This design was run with modified .lib files in place of the original ASAP7 PDK's. Gate delays, capacitances and power were changed (see the excerpt below), so these are not the results of the original ASAP7. The PDK's .lef, .gds and wire RC files are unchanged.

[config.mk]
export PLATFORM = asap7
export DESIGN_NAME = avalon_lsu
export DESIGN_NICKNAME = d
export VERILOG_FILES = /design/src/rtl/avalon_lsu.sv
export SDC_FILE = /design/constraint.sdc
export NUM_CORES = 1
export LEC_CHECK = 0
export BUFFER_PORTS_ARGS = -buffer_cell BUFx2_ASAP7_75t_R
export CAP_MARGIN = 10
export CORE_UTILIZATION = 53
export CORNER = TC
export DETAILED_ROUTE_END_ITERATION = 16
export GPL_ROUTABILITY_DRIVEN = 0
export PLACE_DENSITY = 0.78
export SYNTH_ARGS = -nofsm -noshare
export SYNTH_HDL_FRONTEND = slang
export SYNTH_SLANG_ARGS = --single-unit
export TC_NLDM_LIB_FILES = /design/modified/asap7sc7p5t_AO_RVT_TT_nldm_211120.lib /design/modified/asap7sc7p5t_INVBUF_RVT_TT_nldm_220122.lib /design/modified/asap7sc7p5t_OA_RVT_TT_nldm_211120.lib /design/modified/asap7sc7p5t_SIMPLE_RVT_TT_nldm_211120.lib /design/modified/asap7sc7p5t_SEQ_RVT_TT_nldm_220123.lib
[constraint.sdc]
# times in ps, capacitances in fF
create_clock -name clk -period 960 [get_ports clk]
set_clock_uncertainty 15 [all_clocks]
set_input_delay 96 -clock clk [delete_from_list [all_inputs] [get_ports clk]]
set_output_delay 96 -clock clk [all_outputs]
set_load 1 [all_outputs]
[src/rtl/avalon_lsu.sv]
// Load/store unit bridging the core's request/response channels to an Avalon-MM master.
// Requests are queued, issued one bus transfer at a time, and answered in order.
module avalon_lsu #(
  parameter int DATA_WIDTH = 32,
  parameter int ADDR_WIDTH = 32,
  parameter int FIFO_DEPTH = 2
) (
  input  logic                    clk,
  input  logic                    reset,
  input  logic                    req_valid,
  output logic                    req_ready,
  input  logic                    req_write,
  input  logic [1:0]              req_size,
  input  logic                    req_signed,
  input  logic [ADDR_WIDTH-1:0]   req_addr,
  input  logic [DATA_WIDTH-1:0]   req_wdata,
  output logic                    rsp_valid,
  input  logic                    rsp_ready,
  output logic [DATA_WIDTH-1:0]   rsp_data,
  output logic                    rsp_error,
  output logic [ADDR_WIDTH-1:0]   address,
  output logic                    read,
  output logic                    write,
  input  logic                    waitrequest,
  output logic [DATA_WIDTH-1:0]   writedata,
  output logic [DATA_WIDTH/8-1:0] byteenable,
  input  logic [DATA_WIDTH-1:0]   readdata
);

  localparam int BE_W     = DATA_WIDTH / 8;
  localparam int OFF_W    = $clog2(BE_W);
  localparam int MAX_SIZE = OFF_W;
  localparam int PTR_W    = (FIFO_DEPTH > 1) ? $clog2(FIFO_DEPTH) : 1;
  localparam int CNT_W    = $clog2(FIFO_DEPTH + 1);

  typedef struct packed {
    logic                  write;
    logic [1:0]            size;
    logic                  sgn;
    logic [ADDR_WIDTH-1:0] addr;
    logic [DATA_WIDTH-1:0] wdata;
  } req_t;

  typedef enum logic [1:0] {IDLE, BUS, RESP} state_t;

  req_t               fifo_mem [FIFO_DEPTH];
  logic [PTR_W-1:0]   wr_ptr_reg, rd_ptr_reg;
  logic [CNT_W-1:0]   count_reg;
  logic               full, empty, push, pop;

  state_t             state_reg, state_next;
  logic               read_reg, write_reg;
  logic [ADDR_WIDTH-1:0] address_reg;
  logic [BE_W-1:0]    byteenable_reg;
  logic [DATA_WIDTH-1:0] writedata_reg;
  logic [OFF_W-1:0]   cur_offset_reg;
  logic [1:0]         cur_size_reg;
  logic               cur_signed_reg;
  logic [DATA_WIDTH-1:0] rsp_data_reg;
  logic               rsp_error_reg;

  function automatic logic [PTR_W-1:0] ptr_inc(input logic [PTR_W-1:0] p);
    return (p == PTR_W'(FIFO_DEPTH - 1)) ? '0 : p + PTR_W'(1);
  endfunction

  assign full      = (count_reg == CNT_W'(FIFO_DEPTH));
  assign empty     = (count_reg == '0);
  assign req_ready = !full;
  assign push      = req_valid && !full;

  always_ff @(posedge clk) begin
    if (push) begin
      fifo_mem[wr_ptr_reg] <= '{write: req_write, size: req_size, sgn: req_signed,
                                addr: req_addr, wdata: req_wdata};
    end
  end

  always_ff @(posedge clk) begin
    if (reset) begin
      wr_ptr_reg <= '0;
      rd_ptr_reg <= '0;
      count_reg  <= '0;
    end else begin
      if (push) wr_ptr_reg <= ptr_inc(wr_ptr_reg);
      if (pop)  rd_ptr_reg <= ptr_inc(rd_ptr_reg);
      case ({push, pop})
        2'b10:   count_reg <= count_reg + CNT_W'(1);
        2'b01:   count_reg <= count_reg - CNT_W'(1);
        default: count_reg <= count_reg;
      endcase
    end
  end

  // Decode of the FIFO head: lane placement and legality of the access.
  req_t                  head;
  logic [OFF_W-1:0]      head_offset;
  logic [2:0]            align_mask;
  logic                  illegal;
  logic [BE_W-1:0]       lane_mask, head_be;
  logic [DATA_WIDTH-1:0] head_wdata;
  logic [ADDR_WIDTH-1:0] head_address;

  assign head        = fifo_mem[rd_ptr_reg];
  assign head_offset = head.addr[OFF_W-1:0];

  always_comb begin
    align_mask = 3'b000;
    case (head.size)
      2'd0:    align_mask = 3'b000;
      2'd1:    align_mask = 3'b001;
      2'd2:    align_mask = 3'b011;
      default: align_mask = 3'b111;
    endcase
  end

  assign illegal      = ({1'b0, head.size} > 3'(MAX_SIZE)) || (|(head.addr[2:0] & align_mask));
  assign lane_mask    = BE_W'((16'd1 << (5'd1 << head.size)) - 16'd1);
  assign head_be      = lane_mask << head_offset;
  assign head_wdata   = head.wdata << {head_offset, 3'b000};
  assign head_address = {head.addr[ADDR_WIDTH-1:OFF_W], {OFF_W{1'b0}}};

  // Load extraction: one extended candidate per access size, selected by the latched size.
  logic [DATA_WIDTH-1:0] shifted;
  logic [DATA_WIDTH-1:0] ext [4];
  logic [DATA_WIDTH-1:0] load_value;

  assign shifted = readdata >> {cur_offset_reg, 3'b000};

  generate
    for (genvar gi = 0; gi < 4; gi++) begin : g_ext
      localparam int B = 8 << gi;
      if (B > DATA_WIDTH) begin : g_none
        assign ext[gi] = '0;
      end else if (B == DATA_WIDTH) begin : g_full
        assign ext[gi] = shifted;
      end else begin : g_part
        assign ext[gi] = {{(DATA_WIDTH - B){cur_signed_reg & shifted[B-1]}}, shifted[B-1:0]};
      end
    end
  endgenerate

  assign load_value = ext[cur_size_reg];

  always_comb begin
    state_next = state_reg;
    pop        = 1'b0;
    case (state_reg)
      IDLE: begin
        if (!empty) begin
          pop        = 1'b1;
          state_next = illegal ? RESP : BUS;
        end
      end
      BUS:     if (!waitrequest) state_next = RESP;
      RESP:    if (rsp_ready) state_next = IDLE;
      default: state_next = IDLE;
    endcase
  end

  always_ff @(posedge clk) begin
    if (reset) begin
      state_reg      <= IDLE;
      read_reg       <= 1'b0;
      write_reg      <= 1'b0;
      address_reg    <= '0;
      byteenable_reg <= '0;
      writedata_reg  <= '0;
      cur_offset_reg <= '0;
      cur_size_reg   <= '0;
      cur_signed_reg <= 1'b0;
      rsp_data_reg   <= '0;
      rsp_error_reg  <= 1'b0;
    end else begin
      state_reg <= state_next;
      case (state_reg)
        IDLE: begin
          if (pop) begin
            cur_offset_reg <= head_offset;
            cur_size_reg   <= head.size;
            cur_signed_reg <= head.sgn;
            if (illegal) begin
              rsp_error_reg <= 1'b1;
              rsp_data_reg  <= '0;
            end else begin
              rsp_error_reg  <= 1'b0;
              read_reg       <= !head.write;
              write_reg      <= head.write;
              address_reg    <= head_address;
              byteenable_reg <= head_be;
              writedata_reg  <= head_wdata;
            end
          end
        end
        BUS: begin
          if (!waitrequest) begin
            read_reg     <= 1'b0;
            write_reg    <= 1'b0;
            rsp_data_reg <= read_reg ? load_value : '0;
          end
        end
        default: ;
      endcase
    end
  end

  assign rsp_valid  = (state_reg == RESP);
  assign rsp_data   = rsp_data_reg;
  assign rsp_error  = rsp_error_reg;
  assign address    = address_reg;
  assign read       = read_reg;
  assign write      = write_reg;
  assign byteenable = byteenable_reg;
  assign writedata  = writedata_reg;

endmodule

[asap7_excerpts/config.mk]
# Some lines of asap7/config.mk
# The design's config.mk overrides what is set with ?=.
export DONT_USE_CELLS          = *x1p*_ASAP7* *xp*_ASAP7*
export DONT_USE_CELLS          += SDF* ICG*
export IO_PLACER_H             ?= M4
export IO_PLACER_V             ?= M5
export PLACE_DENSITY ?= 0.60
export MIN_ROUTING_LAYER       ?= M2
export MIN_CLK_ROUTING_LAYER   ?= M4
export MAX_ROUTING_LAYER       ?= M7
[asap7_excerpts/tech.lef]
# Some lines of asap7/lef/asap7_tech_1x_201209.lef
LAYER M2
  TYPE ROUTING ;
  DIRECTION HORIZONTAL ;
  WIDTH 0.018 ;
  PITCH 0.045 0.036 ;
END M2
LAYER M3
  TYPE ROUTING ;
  DIRECTION VERTICAL ;
  PITCH 0.036 ;
  WIDTH 0.018 ;
END M3
LAYER M4
  TYPE ROUTING ;
  DIRECTION HORIZONTAL ;
  PITCH 0.048 ;
  WIDTH 0.024 ;
END M4
LAYER M5
  TYPE ROUTING ;
  DIRECTION VERTICAL ;
  PITCH 0.048 ;
  WIDTH 0.024 ;
END M5
LAYER M6
  TYPE ROUTING ;
  DIRECTION HORIZONTAL ;
  PITCH 0.064 ;
  WIDTH 0.032 ;
END M6
LAYER M7
  TYPE ROUTING ;
  DIRECTION VERTICAL ;
  PITCH 0.064 ;
  WIDTH 0.032 ;
  TYPE ROUTING ;
  DIRECTION VERTICAL ;
END M7
# Some lines of asap7/lef/asap7sc7p5t_28_R_1x_220121a.lef
SITE asap7sc7p5t
  CLASS CORE ;
  SIZE 0.054 BY 0.270 ;
END asap7sc7p5t
[asap7_excerpts/setRC.tcl]
# Some lines of asap7/setRC.tcl
# kohm/um and fF/um, for estimates until the routed wires are extracted.
set_layer_rc -layer M2 -resistance 4.62311E-02 -capacitance 1.84542E-01
set_layer_rc -layer M3 -resistance 3.63251E-02 -capacitance 1.53955E-01
set_layer_rc -layer M4 -resistance 2.03083E-02 -capacitance 1.89434E-01
set_layer_rc -layer M5 -resistance 1.93005E-02 -capacitance 1.71593E-01
set_layer_rc -layer M6 -resistance 1.18619E-02 -capacitance 1.76146E-01
set_layer_rc -layer M7 -resistance 1.25311E-02 -capacitance 1.47030E-01
set_wire_rc -signal -resistance 3.23151E-02 -capacitance 1.73323E-01
set_wire_rc -clock -resistance 5.13971E-02 -capacitance 1.44549E-01
[asap7_excerpts/modified/cells.lib]
/* modified .lib: these are not the original PDK's values */
/* An excerpt, not the whole library; the values are the modified ones that the flow read. Cells:
   for some kinds of gate, the type with the most instances after synthesis (run 1). It also covers
   part of the worst setup path after synthesis (run 1). Delay tables are given for some arcs of
   that path, cut to the rows and columns near its slews and loads. The other tables are samples,
   cut to their first index points. Units and nominal conditions, the same in each file, are given
   once. Everything else is left out. */
/* /design/modified/asap7sc7p5t_AO_RVT_TT_nldm_211120.lib (modified) */
library (asap7sc7p5t_AO_RVT_TT_nldm_211120) {
  delay_model : table_lookup;
  capacitive_load_unit (1,ff);
  leakage_power_unit : "1pW";
  time_unit : "1ps";
  voltage_unit : "1V";
  nom_voltage : 0.7;
  lu_table_template (delay_template_7x7_x1) {
    variable_1 : input_net_transition;
    variable_2 : total_output_net_capacitance;
  }
  power_lut_template (power_template_7x7_x1) {
    variable_1 : input_transition_time;
    variable_2 : total_output_net_capacitance;
  }
  cell (AO21x1_ASAP7_75t_R) {
    area : 0.08748;
    leakage_power () {
      value : 116.48;
    }
    pin (Y) {
      direction : output;
      function : "(A1 * A2) + (B)";
      internal_power () {
        related_pin : "B";
        when : "(!A1 * !A2)";
        rise_power (power_template_7x7_x1) {
          index_1 ("5, 10");
          index_2 ("0.72, 1.44");
          values ( \
            "0.0960184, 0.0998697", \
            "0.0920664, 0.0957001" \
          );
        }
      }
    }
    pin (A1) {
      direction : input;
      capacitance : 0.594947;
    }
    pin (A2) {
      direction : input;
      capacitance : 0.609921;
    }
    pin (B) {
      direction : input;
      capacitance : 0.610689;
    }
  }
  cell (AO21x2_ASAP7_75t_R) {
    area : 0.10206;
    pin (Y) {
      direction : output;
      function : "(A1 * A2) + (B)";
      timing () {
        related_pin : "A2";
        timing_sense : positive_unate;
        timing_type : combinational;
        cell_fall (delay_template_7x7_x1) {
          index_1 ("5, 10, 20");
          index_2 ("1.44, 2.88, 5.76, 11.52");
          values ( \
            "33.891, 38.8547, 47.0781, 61.5743", \
            "35.9371, 40.936, 49.2175, 63.4746", \
            "40.3237, 45.3048, 53.5386, 68.0668" \
          );
        }
      }
    }
    pin (A1) {
      direction : input;
      capacitance : 0.595283;
    }
    pin (A2) {
      direction : input;
      capacitance : 0.611826;
    }
    pin (B) {
      direction : input;
      capacitance : 0.612517;
    }
  }
}
/* /design/modified/asap7sc7p5t_INVBUF_RVT_TT_nldm_220122.lib (modified) */
library (asap7sc7p5t_INVBUF_RVT_TT_nldm_211120) {
  lu_table_template (delay_template_7x7_x1) {
    variable_1 : input_net_transition;
    variable_2 : total_output_net_capacitance;
  }
  cell (BUFx2_ASAP7_75t_R) {
    area : 0.0729;
    leakage_power () {
      value : 185.539;
    }
    pin (Y) {
      direction : output;
      function : "A";
    }
    pin (A) {
      direction : input;
      capacitance : 0.45948;
    }
  }
  cell (BUFx3_ASAP7_75t_R) {
    area : 0.08748;
    pin (Y) {
      direction : output;
      function : "A";
      timing () {
        related_pin : "A";
        timing_sense : positive_unate;
        timing_type : combinational;
        cell_rise (delay_template_7x7_x1) {
          index_1 ("20, 40, 80");
          index_2 ("2.88, 5.76");
          values ( \
            "30.7403, 36.3974", \
            "37.8931, 43.6448", \
            "47.5984, 53.4034" \
          );
        }
      }
    }
    pin (A) {
      direction : input;
      capacitance : 0.541447;
    }
  }
  cell (INVx1_ASAP7_75t_R) {
    area : 0.04374;
    leakage_power () {
      value : 69.576;
    }
    pin (Y) {
      direction : output;
      function : "!A";
    }
    pin (A) {
      direction : input;
      capacitance : 0.681921;
    }
  }
  cell (INVx3_ASAP7_75t_R) {
    area : 0.0729;
    pin (Y) {
      direction : output;
      function : "!A";
      timing () {
        related_pin : "A";
        timing_sense : negative_unate;
        timing_type : combinational;
        cell_rise (delay_template_7x7_x1) {
          index_1 ("40, 80");
          index_2 ("5.76, 11.52");
          values ( \
            "32.2541, 44.8987", \
            "43.7988, 61.3638" \
          );
        }
      }
    }
    pin (A) {
      direction : input;
      capacitance : 1.94355;
    }
  }
}
/* /design/modified/asap7sc7p5t_OA_RVT_TT_nldm_211120.lib (modified) */
library (asap7sc7p5t_OA_RVT_TT_nldm_211120) {
  lu_table_template (delay_template_7x7_x1) {
    variable_1 : input_net_transition;
    variable_2 : total_output_net_capacitance;
  }
  cell (OA211x2_ASAP7_75t_R) {
    area : 0.11664;
    leakage_power () {
      value : 234.5;
    }
    pin (Y) {
      direction : output;
      function : "(A1 * B * C) + (A2 * B * C)";
      timing () {
        related_pin : "A1";
        timing_sense : positive_unate;
        timing_type : combinational;
        cell_rise (delay_template_7x7_x1) {
          index_1 ("5, 10");
          index_2 ("1.44, 2.88");
          values ( \
            "29.9566, 34.724", \
            "31.5611, 36.3345" \
          );
        }
      }
    }
    pin (A1) {
      direction : input;
      capacitance : 0.527139;
    }
    pin (A2) {
      direction : input;
      capacitance : 0.558261;
    }
    pin (B) {
      direction : input;
      capacitance : 0.425317;
    }
    pin (C) {
      direction : input;
      capacitance : 0.43681;
    }
  }
}
/* /design/modified/asap7sc7p5t_SIMPLE_RVT_TT_nldm_211120.lib (modified) */
library (asap7sc7p5t_SIMPLE_RVT_TT_nldm_211120) {
  lu_table_template (delay_template_7x7_x1) {
    variable_1 : input_net_transition;
    variable_2 : total_output_net_capacitance;
  }
  power_lut_template (power_template_7x7_x1) {
    variable_1 : input_transition_time;
    variable_2 : total_output_net_capacitance;
  }
  cell (AND2x2_ASAP7_75t_R) {
    area : 0.08748;
    leakage_power () {
      value : 275.606;
    }
    pin (Y) {
      direction : output;
      function : "(A * B)";
      timing () {
        related_pin : "A";
        timing_sense : positive_unate;
        timing_type : combinational;
        cell_rise (delay_template_7x7_x1) {
          index_1 ("5, 10");
          index_2 ("1.44, 2.88");
          values ( \
            "29.04, 34.3949", \
            "30.8502, 36.189" \
          );
        }
      }
    }
    pin (A) {
      direction : input;
      capacitance : 0.473659;
    }
    pin (B) {
      direction : input;
      capacitance : 0.515796;
    }
  }
  cell (NAND2x1_ASAP7_75t_R) {
    area : 0.08748;
    leakage_power () {
      value : 107.658;
    }
    pin (Y) {
      direction : output;
      function : "(!A) + (!B)";
    }
    pin (A) {
      direction : input;
      capacitance : 0.792146;
    }
    pin (B) {
      direction : input;
      capacitance : 0.792265;
    }
  }
  cell (NAND2x2_ASAP7_75t_R) {
    area : 0.1458;
    pin (Y) {
      direction : output;
      function : "(!A) + (!B)";
      timing () {
        related_pin : "A";
        timing_sense : negative_unate;
        timing_type : combinational;
        cell_rise (delay_template_7x7_x1) {
          index_1 ("10, 20, 40");
          index_2 ("2.88, 5.76");
          values ( \
            "23.544, 32.7973", \
            "29.3433, 38.5214", \
            "39.6949, 50.3752" \
          );
        }
      }
    }
    pin (A) {
      direction : input;
      capacitance : 1.53764;
    }
    pin (B) {
      direction : input;
      capacitance : 1.63162;
    }
  }
  cell (NOR2x1_ASAP7_75t_R) {
    area : 0.08748;
    leakage_power () {
      value : 87.8072;
    }
    pin (Y) {
      direction : output;
      function : "(!A * !B)";
      timing () {
        related_pin : "A";
        timing_sense : negative_unate;
        timing_type : combinational;
        cell_rise (delay_template_7x7_x1) {
          index_1 ("5, 10");
          index_2 ("0.72, 1.44");
          values ( \
            "14.0542, 18.3027", \
            "16.3311, 20.6131" \
          );
        }
      }
      internal_power () {
        related_pin : "B";
        rise_power (power_template_7x7_x1) {
          index_1 ("5, 10");
          index_2 ("0.72, 1.44, 2.88");
          values ( \
            "0.173342, 0.176739, 0.17918", \
            "0.167846, 0.173073, 0.174523" \
          );
        }
      }
    }
    pin (A) {
      direction : input;
      capacitance : 0.991346;
    }
    pin (B) {
      direction : input;
      capacitance : 1.00701;
    }
  }
  cell (OR3x1_ASAP7_75t_R) {
    area : 0.08748;
    leakage_power () {
      value : 119.532;
    }
    pin (Y) {
      direction : output;
      function : "(A) + (B) + (C)";
      timing () {
        related_pin : "C";
        timing_sense : positive_unate;
        timing_type : combinational;
        cell_fall (delay_template_7x7_x1) {
          index_1 ("40, 80");
          index_2 ("0.72, 1.44");
          values ( \
            "60.6397, 66.951", \
            "69.8279, 76.4074" \
          );
        }
      }
    }
    pin (A) {
      direction : input;
      capacitance : 0.508698;
    }
    pin (B) {
      direction : input;
      capacitance : 0.475633;
    }
    pin (C) {
      direction : input;
      capacitance : 0.475879;
    }
  }
  cell (TIELOx1_ASAP7_75t_R) {
    area : 0.04374;
    leakage_power () {
      value : 1.50659;
    }
    pin (L) {
      direction : output;
      function : "0";
    }
  }
  cell (XNOR2x2_ASAP7_75t_R) {
    area : 0.16038;
    leakage_power () {
      value : 300.402;
    }
    pin (Y) {
      direction : output;
      function : "(A * B) + (!A * !B)";
      timing () {
        related_pin : "A";
        timing_sense : positive_unate;
        timing_type : combinational;
        when : "B";
        cell_rise (delay_template_7x7_x1) {
          index_1 ("5, 10");
          index_2 ("1.44, 2.88");
          values ( \
            "40.6663, 47.5293", \
            "42.8104, 49.6725" \
          );
        }
      }
    }
    pin (A) {
      direction : input;
      capacitance : 0.904569;
    }
    pin (B) {
      direction : input;
      capacitance : 0.874524;
    }
  }
}
/* /design/modified/asap7sc7p5t_SEQ_RVT_TT_nldm_220123.lib (modified) */
library (asap7sc7p5t_SEQ_RVT_TT_nldm_220123) {
  lu_table_template (delay_template_7x7) {
    variable_1 : input_net_transition;
    variable_2 : total_output_net_capacitance;
  }
  power_lut_template (passive_power_template_7x1) {
    variable_1 : input_transition_time;
  }
  cell (DFFHQNx1_ASAP7_75t_R) {
    area : 0.2916;
    leakage_power () {
      value : 431.906;
    }
    pin (QN) {
      direction : output;
      function : "IQN";
      timing () {
        related_pin : "CLK";
        timing_sense : non_unate;
        timing_type : rising_edge;
        cell_fall (delay_template_7x7) {
          index_1 ("5, 10");
          index_2 ("1.44, 2.88, 5.76");
          values ( \
            "73.9185, 86.0596, 104.202", \
            "76.4551, 88.5973, 106.74" \
          );
        }
      }
    }
    pin (CLK) {
      direction : input;
      capacitance : 0.479483;
      internal_power () {
        when : "(!D * !QN)";
        fall_power (passive_power_template_7x1) {
          index_1 ("5, 10, 20");
          values ( \
            "0.677128, 0.673078, 0.666117" \
          );
        }
      }
    }
    pin (D) {
      direction : input;
      capacitance : 0.56441;
    }
    ff (IQN,IQNN) {
      clocked_on : "CLK";
      next_state : "!D";
    }
  }
}
(results with the modified .lib)
# ---- Word level (Yosys, flattened, before mapping)
# Memory sizes are Yosys's and may differ from the RTL's. A register that Yosys moved wholly into a read port is not among the register bits.
# Index checks and enable logic that the tools add are counted.
dict set report totals {
  output_inout_bits 105
  n_memories 1
  in_bits 105
  wordCells 91
  ff_bits 112
  ram_bits 136
}
# memory depth word_bits rd rd_ports_with_merged_regs write_ports line
set mem_list {}
lappend mem_list {fifo_mem 2 68 1 1 1 46} ;# req_t fifo_mem [FIFO_DEPTH];
dict set report classes {
  add_sub_neg 5
  shifts 5
  reduce_logical 15
  eq_ne 13
  n_lt_le_gt_ge 2
  bitwise 5
  mux 31
}
# op n
set op_table {}
lappend op_table {{2-to-1 mux 32 bit} 6}
lappend op_table {{binary-select mux 32 bit (select 2 bit)} 1}
lappend op_table {{one-hot mux 32 bit (2 select lines)} 1}
lappend op_table {{<< shifter 32 x 5 -> 32 bit} 1}
lappend op_table {{right shift 32 x 5 -> 32 bit} 1}
lappend op_table {{2-to-1 mux 1 bit} 14}
lappend op_table {{inequality test 2 bit (second input constant)} 5}
lappend op_table {{one-hot mux 3 bit (3 select lines)} 1}
lappend op_table {{equality test 2 bit (second input constant)} 4}
lappend op_table {{2-to-1 mux 2 bit} 4}
lappend op_table {{AND reduction 4 bit} 2}
lappend op_table {{equality test 2 x 1 -> 1 bit (second input constant)} 3}
lappend op_table {{logical NOT 2 bit} 3}
lappend op_table {{one-hot mux 2 bit (3 select lines)} 1}
lappend op_table {{AND reduction 3 bit} 2}
lappend op_table {{<< shifter 1 x 2 -> 5 bit (first input constant)} 1}
lappend op_table {{<< shifter 1 x 5 -> 4 bit (first input constant)} 1}
lappend op_table {{one-hot mux 1 bit (2 select lines)} 2}
lappend op_table {{one-hot mux 2 bit (2 select lines)} 1}
lappend op_table {{nonzero test 2 bit} 2}
lappend op_table {{<< shifter 4 x 2 -> 4 bit} 1}
lappend op_table {{subtractor 4 x 1 -> 4 bit (second input constant)} 1}
lappend op_table {{AND 3 bit} 1}
lappend op_table {{greater-or-equal comparator 3 bit (second input constant)} 1}
lappend op_table {{other kinds (13)} 16}

# ---- Longest topological paths before layout
# Gate-level depths: netlist (run 1).
dict set report logic_depth {
  depth_word 8
  mapped_depth 9
  mapped_depth_nobuf 6
}

# ---- Worst setup path after synthesis (run 1)
# OpenSTA, ideal clock, no wires.
dict set report synth_timing {
  path_type {register to register}
  from {register (tool-made name)}
  to {register rsp_data_reg[22] (netlist: rsp_data[22])}
  stages_incl_launch_ff 9
  setup_time_ps 31.2
  period_less_slack_ps 503.6
  arrival_time_ps 457.4
  required_time_ps 913.8
  n_path_buf 2
  slack_ps 456.4
  path_cell_list {DFFHQNx1 -> INVx3 -> AOI21x1 -> OR3x1 -> BUFx6f -> AO21x2 -> NAND2x2 -> BUFx3 -> AO32x1}
}
# element line
set synth_lines {}
lappend synth_lines {{to (signal assigned)} 198} ;# rsp_data_reg <= read_reg ? load_value : '0;
lappend synth_lines {{to (decl)} 59} ;# logic [DATA_WIDTH-1:0] rsp_data_reg;

# ---- The excerpt's cells in the synthesized netlist (run 1)
# cell n total_area_um2
set synth_cell_usage {}
lappend synth_cell_usage {DFFHQNx1 249 72.608}
lappend synth_cell_usage {AO21x1 225 19.683}
lappend synth_cell_usage {INVx1 149 6.517}
lappend synth_cell_usage {NOR2x1 138 12.072}
lappend synth_cell_usage {AND2x2 108 9.448}
lappend synth_cell_usage {BUFx2 89 6.488}
lappend synth_cell_usage {OA211x2 77 8.981}
lappend synth_cell_usage {NAND2x1 72 6.299}
lappend synth_cell_usage {OR3x1 31 2.712}
lappend synth_cell_usage {BUFx3 5 0.437}
lappend synth_cell_usage {AO21x2 3 0.306}
lappend synth_cell_usage {XNOR2x2 2 0.321}
lappend synth_cell_usage {NAND2x2 2 0.292}
lappend synth_cell_usage {INVx3 1 0.073}
lappend synth_cell_usage {TIELOx1 1 0.044}
lappend synth_cell_usage {{other types (17)} 179 20.427}
lappend synth_cell_usage {{all cells} 1331 166.708}

# ---- Cell delays on the worst setup path before layout (run 1)
# OpenSTA, ideal clock, no wires.
dict set report synth_path_start {
  path_type {register to register}
  launch_clock_arrival_ps 0.0
}
# cell arc edge_in_out in_slew_ps fanout output_load_fF arc_delay_ps
set synth_arcs {}
lappend synth_arcs {DFFHQNx1 {CLK to QN} {rise to fall} 0.0 5 5.43 99.6}
lappend synth_arcs {INVx3 {A to Y} {fall to rise} 74.5 9 6.60 44.7}
lappend synth_arcs {AOI21x1 {A2 to Y} {rise to fall} 52.2 9 3.99 39.3}
lappend synth_arcs {OR3x1 {C to Y} {fall to fall} 55.1 1 1.03 66.9}
lappend synth_arcs {BUFx6f {A to Y} {fall to fall} 25.8 6 5.16 33.5}
lappend synth_arcs {AO21x2 {A2 to Y} {fall to fall} 14.8 9 5.60 50.9}
lappend synth_arcs {NAND2x2 {A to Y} {fall to rise} 36.9 7 3.57 40.6}
lappend synth_arcs {BUFx3 {A to Y} {rise to rise} 44.5 10 5.51 44.2}
lappend synth_arcs {AO32x1 {A3 to Y} {rise to rise} 28.5 1 0.56 37.8}
dict set report synth_capture {
  arrival_time_ps 457.4
  required_time_ps 913.8
  slack_ps 456.4
}

(results with the modified .lib)
==> reports/metrics.yaml, run 1 <==
outcome: "finished clean"
finalHoldViolations: 0
wl_m2_mm: 1.27
synth.area.top_cells: "DFFHQNx1 (44%), AO21x1 (12%), NOR2x1 (7.2%)"
io_pins: 210
cts-root-buf: "BUFx4"
period_needed_ps: 760
port_buffers: 207
yosys_most_used_dff: "DFFHQNx1"
rows: 65
synth.most_common_cell: "DFFHQNx1"
worstRegToRegCells: 8
min_to: "fifo_mem[1][18]$_DFFE_PP_"
setup_violations: 0
die-area_um2: 389
drt_iter0_markers: 277
slew_violations: 0
dr.max_layer_used: "M5"
antenna_cells: 0
drv_cap: 0
max_stage_delay_ps: 107
clk_pin_slew_ps: 20
cts.repair.resized: 0
start_util_pct: 53.8
yosysSeqAreaShare_pct: 43.6
drc: 0
worstSkewPairLatency_ps: 127
num-nets-final: 1663
cts.htree.levels: 2
crit_chain: "BUFx3 > AND2x4 > AO21x2 > OAI21x1 > AO21x2 > BUFx3 > AND2x2 > OA21x2"
synth_top_area_share_pct: 43.6
fin_crit_sh_pct: 79.2
cts_buffer_depth: 3
reg2reg_to: "address[31]$_SDFFE_PP0P_"
core-area_um2: 310
yosys_warnings: 1
design_area_um2: 193
maxSlewHeadroom_pct: 5.67
final.setup.tns_ps: 0
power_density_mw_per_mm2: 8150
critical_path.endpoint_type: "flop"
grt_max_degree: 106
fin_ws_ps: 200
viasPerCell: 6.94
critical_path_class: "reg -> reg"
synth_area_um2: 167
synth-simple-area-share_pct: 20.9
r2r_slack_ps: 200
whs_path_depth: 3
areaGrowthSynthToFinish_pct: 15.7
arrival_ps: 849
dp_worst_setup_slack_ps: 202
tightestPinTransition_ps: 302
grt_pass1_vias: 11200
cts.hold.buffers_added: 68
wl_m3_mm: 1.60
largest_reg_flops: 136
cp.required_ps: 1049
yosys.area_share.xor_xnor_pct: 0.385
grt_pass1_wl_mm: 5.36
gr-total-overflow: 0
syn_avg_cell_area_um2: 0.125
wl_mm: 3.36
clock_sinks: 249
worstHoldStart: "req_wdata[18]"
rsz0062_at_grt: "false"
fmax_mhz: 1320
drive_gt1_share_pct: 38.3
dieHeight_um: 19.7
synthCells: 1331
die_w_um: 19.7
synthAdderAreaFrac_pct: 0
drt-pass1-iter-count: 4
synth_area_leader_cell: "DFFHQNx1"
wire_per_inst_um: 1.96
post-dp-hpwl_mm: 2.35
power_leakage_nw: 257
ys_ff_latch: 249
holdWs_ps: 8.12
yosysUniqueCellTypes: 32
hold_class: "in -> reg"
path_max_fanout: 40
cts_tree: "done"
post-cts-setup-buffers: 0
synth_comb_area_leader: "compound AO/OA/AOI/OAI gates"
vias: 11900
place_area_um2: 179
dr_wl_m4_um: 318
antenna_left: 0
cp_slowest_cell: "AO21x2"
ys_async_sr_fraction_pct: 0
post-route-util_pct: 62.2
ir_drop_v: 0.00314
start_kind: "flop"
synth-compound-area-share_pct: 26.5
numCtsBuffers: 35
synth_common_cells: "DFFHQNx1 (249), AO21x1 (225), INVx1 (149), NOR2x1 (138), AND2x2 (108)"
grt_use_total_pct: 10.4
critical path, delay by kind of cell (launching register included):
kind	cells	cell delay (ps)
flip-flops	1	103
AND/OR/NAND/NOR	2	118
AO/OA/AOI/OAI	4	313
buffers and inverters	2	171
layout make-up:
type                    count  area, µm²
fillers                  1708        117
multi-input cells         831       79.7
flip-flops and latches    249       72.6
repair buffers            289       21.7
clock buffers              55       8.15
inverters                 150       6.65
well taps                 130       3.79
clock inverters             4      0.233
tie cells                   2     0.0875
cells in the final DEF, fill, tap and decap left out, drive strengths merged, types with 8 or more instances in the layout:
| master | instances |
|---|---|
| OA211 | 77 |
| BUF | 344 |
| NAND2 | 74 |
| AO221 | 9 |
| OR4 | 16 |
| DFFHQN | 249 |
| INV | 154 |
| OAI22 | 8 |
| AO32 | 24 |
| NOR2 | 138 |
| AO21 | 228 |
| AND2 | 110 |
| OR2 | 13 |
| AOI21 | 33 |
| OA21 | 42 |
| OR3 | 31 |
| AND3 | 8 |
| OAI21 | 11 |
logic make-up (layout without fill, tap and decap cells):
| family | count (synthesis) | count (layout) |
|---|---|---|
| compound gates | 435 | 435 |
| simple gates | 392 | 392 |
| other cells | 1 | 2 |
| xor+xnor | 4 | 4 |
| buf+inv | 250 | 498 |
| flops | 249 | 249 |
layer usage:
| metal | global-route usage, % | up-vias |
|---|---|---|
| M3 | 21.2 | 679 |
| M6 | 0 | 0 |
| M2 | 23.6 | 6129 |
| M5 | 3.13 | 0 |
| M7 | 0 | - |
| M1 | - | 4878 |
| M4 | 2.84 | 184 |
power by group:
part           internal, mW  switching (mW)
registers             0.612          0.0783
logic                 0.292           0.376
clock network         0.108           0.106
stage by stage:
stage                     std cells  power, mW
after floorplan                1332       1.28
after global placement         1581       1.36
after detailed placement       1581       1.37
after CTS                      1708       1.58
after global routing           1710       1.63
final                          1710       1.57
worst max-delay path by stage:
stage	end	slack, ps	cells past startpoint
3_3_place_gp	address[17]$_SDFFE_PP0P_	209	8
4_1_cts	address[13]$_SDFFE_PP0P_	204	8
2_1_floorplan	rsp_data[22]$_SDFFE_PP0P_	456	8
5_1_grt	address[31]$_SDFFE_PP0P_	169	8
6_report	address[31]$_SDFFE_PP0P_	200	8
3_5_place_dp	address[13]$_SDFFE_PP0P_	202	8
(Power assumes the default switching activity.)
==> run 2, diff against run 1 <==
- CORE_UTILIZATION: 53 -> 52
- PLACE_DENSITY: 0.78 -> 0.79
- clock period: 960 -> 660 ps (I/O delays scaled with it)
(results with the modified .lib)
==> run 2 against run 1 <==
Compared with the run above: final cell count up 8.9%; via count is 8.3% higher; non-clock buffer count rose by 154.
==> reports/metrics.yaml, run 2 (synthesis gave the netlist of run 1 again) <==
total_power_mw: 2.32  # +47%
clk_pin_slew_ps: 20  # about the same
power_density_mw_per_mm2: 11400  # +39%
finalHoldViolations: 0  # unchanged
rows: 66  # +1.5%
worstSkewPairLatency_ps: 126  # about the same
place_area_um2: 181  # +0.78%
slew_violations: 0  # unchanged
critical_path_class: "reg -> reg"
grt_max_degree: 71  # -33%
drt_iter0_markers: 415  # +50%
worstRegToRegCells: 6  # -2
power_leakage_nw: 272  # +5.8%
areaGrowthSynthToFinish_pct: 22.4
tightestPinTransition_ps: 234  # -68.0 ps
viasPerCell: 6.91  # -0.50%
post-dp-hpwl_mm: 2.42  # +3.1%
cts.repair.resized: 0  # unchanged
fin_ws_ps: 63.2  # -137 ps
drt-pass1-iter-count: 4  # unchanged
reg2reg_to: "rsp_data[20]$_SDFFE_PP0P_"
vias: 12900  # +8.3%
outcome: "finished clean"
cp-endpoint: "rsp_data[20]$_SDFFE_PP0P_"
wl_mm: 3.63  # +8.2%
io_pins: 210  # unchanged
dieHeight_um: 19.9  # +0.86%
port_buffers: 207  # unchanged
cp_top_family: "simple AND/OR/NAND/NOR gates"
grt_pass1_vias: 11700  # +5.1%
grt_use_total_pct: 10.7  # +0.30 points
path_max_fanout: 25  # -38%
gr-total-overflow: 0  # unchanged
final_common_cell: "BUFx2"
drv_cap: 0  # unchanged
core-area_um2: 319  # +2.8%
critical_path_buf_inv_count: 0  # -2
final.setup.tns_ps: 0  # unchanged
fmax_mhz: 1680  # +27%
start_kind: "flop"
cp_slowest_cell: "DFFHQNx2"
place_inst: 1599  # +1.1%
worst-path-stages: 6  # -2
die_w_um: 19.9  # +0.86%
rsz0062_at_grt: "false"
drc: 0  # unchanged
critical_path.endpoint_type: "flop"
num-nets-final: 1817  # +9.3%
antenna_cells: 0  # unchanged
die-area_um2: 396  # +1.7%
arrival_ps: 684  # -165 ps
ir_drop_v: 0.00427  # +36%
period_needed_ps: 597  # -163 ps
max_stage_delay_ps: 117  # +9 ps
setup_violations: 0  # unchanged
maxSlewHeadroom_pct: 26.9  # +21 points
clock_sinks: 249  # unchanged
design_area_um2: 204  # +5.8%
cts-root-buf: "BUFx4"
grt_pass1_wl_mm: 5.59  # +4.2%
cts.htree.levels: 2  # unchanged
fin_crit_sh_pct: 90.4  # +11 points
cp.required_ps: 747  # -302 ps
drive_gt1_share_pct: 43.6  # +5.4 points
r2r_slack_ps: 63  # -137 ps
crit_chain: "AND2x2 > AOI21x1 > OR3x1 > AO21x2 > NAND2x2 > AO32x1"
numCtsBuffers: 35  # unchanged
start_util_pct: 52.3  # -1.5 points
largest_reg_flops: 136  # unchanged
cts_tree: "done"
cts_buffer_depth: 3  # unchanged
layout_common_cells: "BUFx2 (415), DFFHQNx1 (248), AO21x1 (224)"
hold_class: "in -> reg"
dp_worst_setup_slack_ps: 76.4  # -126 ps
wire_per_inst_um: 1.95  # -0.64%
instances_no_fill: 1862  # +8.9%
antenna_left: 0  # unchanged
## run 2: per-stage QoR
step | util, % | hold slack (ps)
2_1_floorplan | - | 59.7
3_3_place_gp | 56.7 | 61.9
3_5_place_dp | 56.7 | 62.6
4_1_cts | 63.0 | 0.0476
5_1_grt | 64.0 | 0.204
6_report | 64.0 | 6.04
## run 2: worst min-delay path by stage
stage / start / end / slack, ps / cells after the start
after CTS: req_wdata[14] / fifo_mem[0][14]$_DFFE_PP_ / 0.05 / 4
after global placement: byteenable[0]$_SDFFE_PP0P_ / byteenable[0]$_SDFFE_PP0P_ / 62 / 1
after floorplan: writedata[7]$_SDFFE_PP0P_ / writedata[7]$_SDFFE_PP0P_ / 60 / 1
final: req_wdata[9] / fifo_mem[0][9]$_DFFE_PP_ / 6 / 4
after detailed placement: writedata[7]$_SDFFE_PP0P_ / writedata[7]$_SDFFE_PP0P_ / 63 / 1
after global routing: req_addr[13] / fifo_mem[1][45]$_DFFE_PP_ / 0.2 / 4
## run 2: area by class of cell
cell class	count	area, µm²
fill	1614	115
multi-input combinational	831	79.7
sequential	249	72.6
timing repair buffer	443	32.8
clock buffer	54	8.19
inverter	150	6.65
tap	132	3.85
tie	2	0.0875
clock inverter	1	0.0729
## run 2: power breakdown
| group | internal, mW | leakage, nW | switching (mW) |
|---|---|---|---|
| combinational | 0.441 | 151 | 0.560 |
| sequential | 0.890 | 106 | 0.116 |
| clock | 0.158 | 15.0 | 0.154 |
| total | 1.49 | 272 | 0.830 |
## run 2: worst reg2reg max path, stage by stage, from the launching register on
cell and delay, ps:
DFFHQNx2 117, AND2x2 56, AOI21x1 23, OR3x1 96
AO21x2 94, NAND2x2 113, AO32x1 59
## run 2: metal layers
layer  global-route usage [%]  wire length (µm)
M7                          0                 0
M6                          0                 0
M5                       2.98               152
M4                       3.15               403
M3                       21.8              1750
M2                       24.3              1330
## run 2: repair_timing
item | 4_1_cts | 5_1_grt
endpoints found under the hold margin | 147 | 75
hold buffers | 162 | 46
setup buffers | 0 | 0
==> run 3, diff against run 2 <==
- CORE_UTILIZATION: 52 -> 53
- PLACE_DENSITY: 0.79 -> 0.78
- clock period: 660 -> 640 ps (I/O delays scaled with it)
(results with the modified .lib)
==> run 3 against run 2 <==
Compared with the run above: count of clock-buffer cells in the layout unchanged; sequential share of layout area shrank 0.62 points; wire length rose by 0.85%; non-clock buffer count rose by 48; cell area grew 1.8%; utilization grew 3.0 points; worst hold slack lost 0.82 ps; setup slack got worse by 27 ps; critical path depth up 1; fmax fell by 1.2%; sequential cell count did not move; largest cell class unchanged.
==> reports/metrics.yaml, run 3 (synthesis gave the netlist of run 1 again) <==
cts.hold.buffers_added: 228  # +41%
final.setup.tns_ps: 0  # unchanged
cts-root-buf: "BUFx4"
internal_power_mw: 1.55  # +3.9%
clk_pin_slew_ps: 20  # about the same
wl_mm: 3.66  # +0.85%
drc: 0  # unchanged
grt_pass1_wl_mm: 5.76  # +3.1%
setup_violations: 0  # unchanged
p_sw_uw: 864  # +4.1%
viasPerCell: 6.82  # -1.2%
antenna_cells: 0  # unchanged
io_pins: 210  # unchanged
pwr-share-clk_pct: 13.1  # -0.3 points
cts_buffer_depth: 3  # unchanged
largest_reg_flops: 136  # unchanged
wl_m2_mm: 1.33  # +0.68%
tightestPinTransition_ps: 227  # -6.88 ps
cts_tree: "done"
drv_cap: 0  # unchanged
post-dp-hpwl_mm: 2.43  # +0.28%
slew_violations: 0  # unchanged
layout_common_cells: "BUFx2 (462), DFFHQNx1 (248), AO21x1 (224)"
rsz0062_at_grt: "false"
critical_path_class: "reg -> reg"
die-area_um2: 389  # -1.7%
arrival_ps: 696  # +11 ps
outcome: "finished clean"
port_buffers: 207  # unchanged
drive_gt1_share_pct: 45.2  # +1.6 points
dieHeight_um: 19.7  # -0.85%
fin_crit_sh_pct: 94.4  # +3.9 points
maxSlewHeadroom_pct: 29.1  # +2.2 points
power_density_mw_per_mm2: 11600  # +2.1%
critical_path.endpoint_type: "flop"
grt_max_degree: 77  # +8.5%
gr-total-overflow: 0  # unchanged
hold_class: "in -> reg"
grt_use_total_pct: 11.2  # +0.45 points
p_seq_share_pct: 43.0  # -0.4 points
cp.required_ps: 732  # -16 ps
fmax_mhz: 1660  # -1.2%
grt_pass1_vias: 12200  # +3.8%
ir_drop_v: 0.00480  # +12%
cts.repair.resized: 0  # unchanged
rows: 65  # -1.5%
clock_sinks: 249  # unchanged
antenna_left: 0  # unchanged
cts.htree.levels: 2  # unchanged
period_needed_ps: 604  # +7.13 ps
wire_per_inst_um: 1.92  # -1.6%
vias: 13000  # +1.3%
path_max_fanout: 25  # unchanged
switching_share_pct: 35.8  # +0.040 points
finalHoldViolations: 0  # unchanged
dr_wl_m4_um: 360  # -11%
final_common_cell: "BUFx2"
core-area_um2: 310  # -2.7%
areaGrowthSynthToFinish_pct: 24.6
worstSkewPairLatency_ps: 127  # about the same
start_util_pct: 53.8  # +1.5 points
start_kind: "flop"
combPwrFrac_pct: 43.9  # +0.7 points
die_w_um: 19.7  # -0.85%
drt-pass1-iter-count: 4  # unchanged
total_power_mw: 2.41  # +4.0%
post-cts-setup-buffers: 0  # unchanged
drt_iter0_markers: 295  # -29%
wl_m3_mm: 1.81  # +3.6%
numCtsBuffers: 34  # -2.9%
power_leakage_nw: 277  # +1.9%
num-nets-final: 1864  # +2.6%
-- run 3: metal layers --
metal	up-vias	share of wire (%)	track usage, %
M5	0	4.2	3.06
M3	745	49	23.6
M7	-	0	0
M6	0	0	0
M1	5278	-	-
M2	6839	36	24.7
M4	166	9.8	2.81
-- run 3: power by group through the flow --
| stage | combinational (mW) | clock, mW | sequential, mW |
|---|---|---|---|
| floorplan | 0.876 | 0 | 1.04 |
| global placement | 0.997 | 0 | 1.06 |
| detailed placement | 1.01 | 0 | 1.06 |
| CTS | 1.05 | 0.320 | 1.04 |
| global route | 1.11 | 0.334 | 1.05 |
| finish | 1.06 | 0.316 | 1.04 |
-- run 3: final timing paths --
kind              slack (ps)                   endpoint                       from  depth (start not counted)
setup / recovery          36  rsp_data[29]$_SDFFE_PP0P_                       flop                          7
hold / removal             5  fifo_mem[0][33]$_DFFE_PP_                req_addr[1]                          4
setup reg to reg          36  rsp_data[29]$_SDFFE_PP0P_                       flop                          7
hold reg to reg           63  writedata[6]$_SDFFE_PP0P_  writedata[6]$_SDFFE_PP0P_                          1
-- run 3: area by class of cell --
cell class	instances	area (µm²)
Clock buffer	54	7.98
Clock inverter	2	0.131
Fill cell	1569	102
Inverter	150	6.65
Multi-Input combinational cell	831	79.7
Sequential cell	249	72.6
Tap cell	130	3.79
Tie cell	2	0.0875
Timing Repair Buffer	491	36.7
-- run 3: stage by stage --
step | area [µm²] | hold WS [ps] | util (%) | cells | worst slack, ps
after floorplan | 167 | 59.7 | - | 1332 | 136
after global placement | 181 | 61.7 | 58.4 | 1598 | 56.9
after detailed placement | 181 | 63.0 | 58.4 | 1598 | 42.9
after CTS | 206 | 0.0128 | 66.4 | 1882 | 43.3
after global routing | 208 | 0.185 | 67.0 | 1909 | 13.5
final | 208 | 5.22 | 67.0 | 1909 | 36.0
-- run 3: worst max-delay path: stages (launching register included) --
cell and delay [ps]:
DFFHQNx2 121, INVx5 57, AOI21x1 35, OR3x1 69, BUFx3 42, AO21x2 73, NAND2x2 106, AO32x1 56
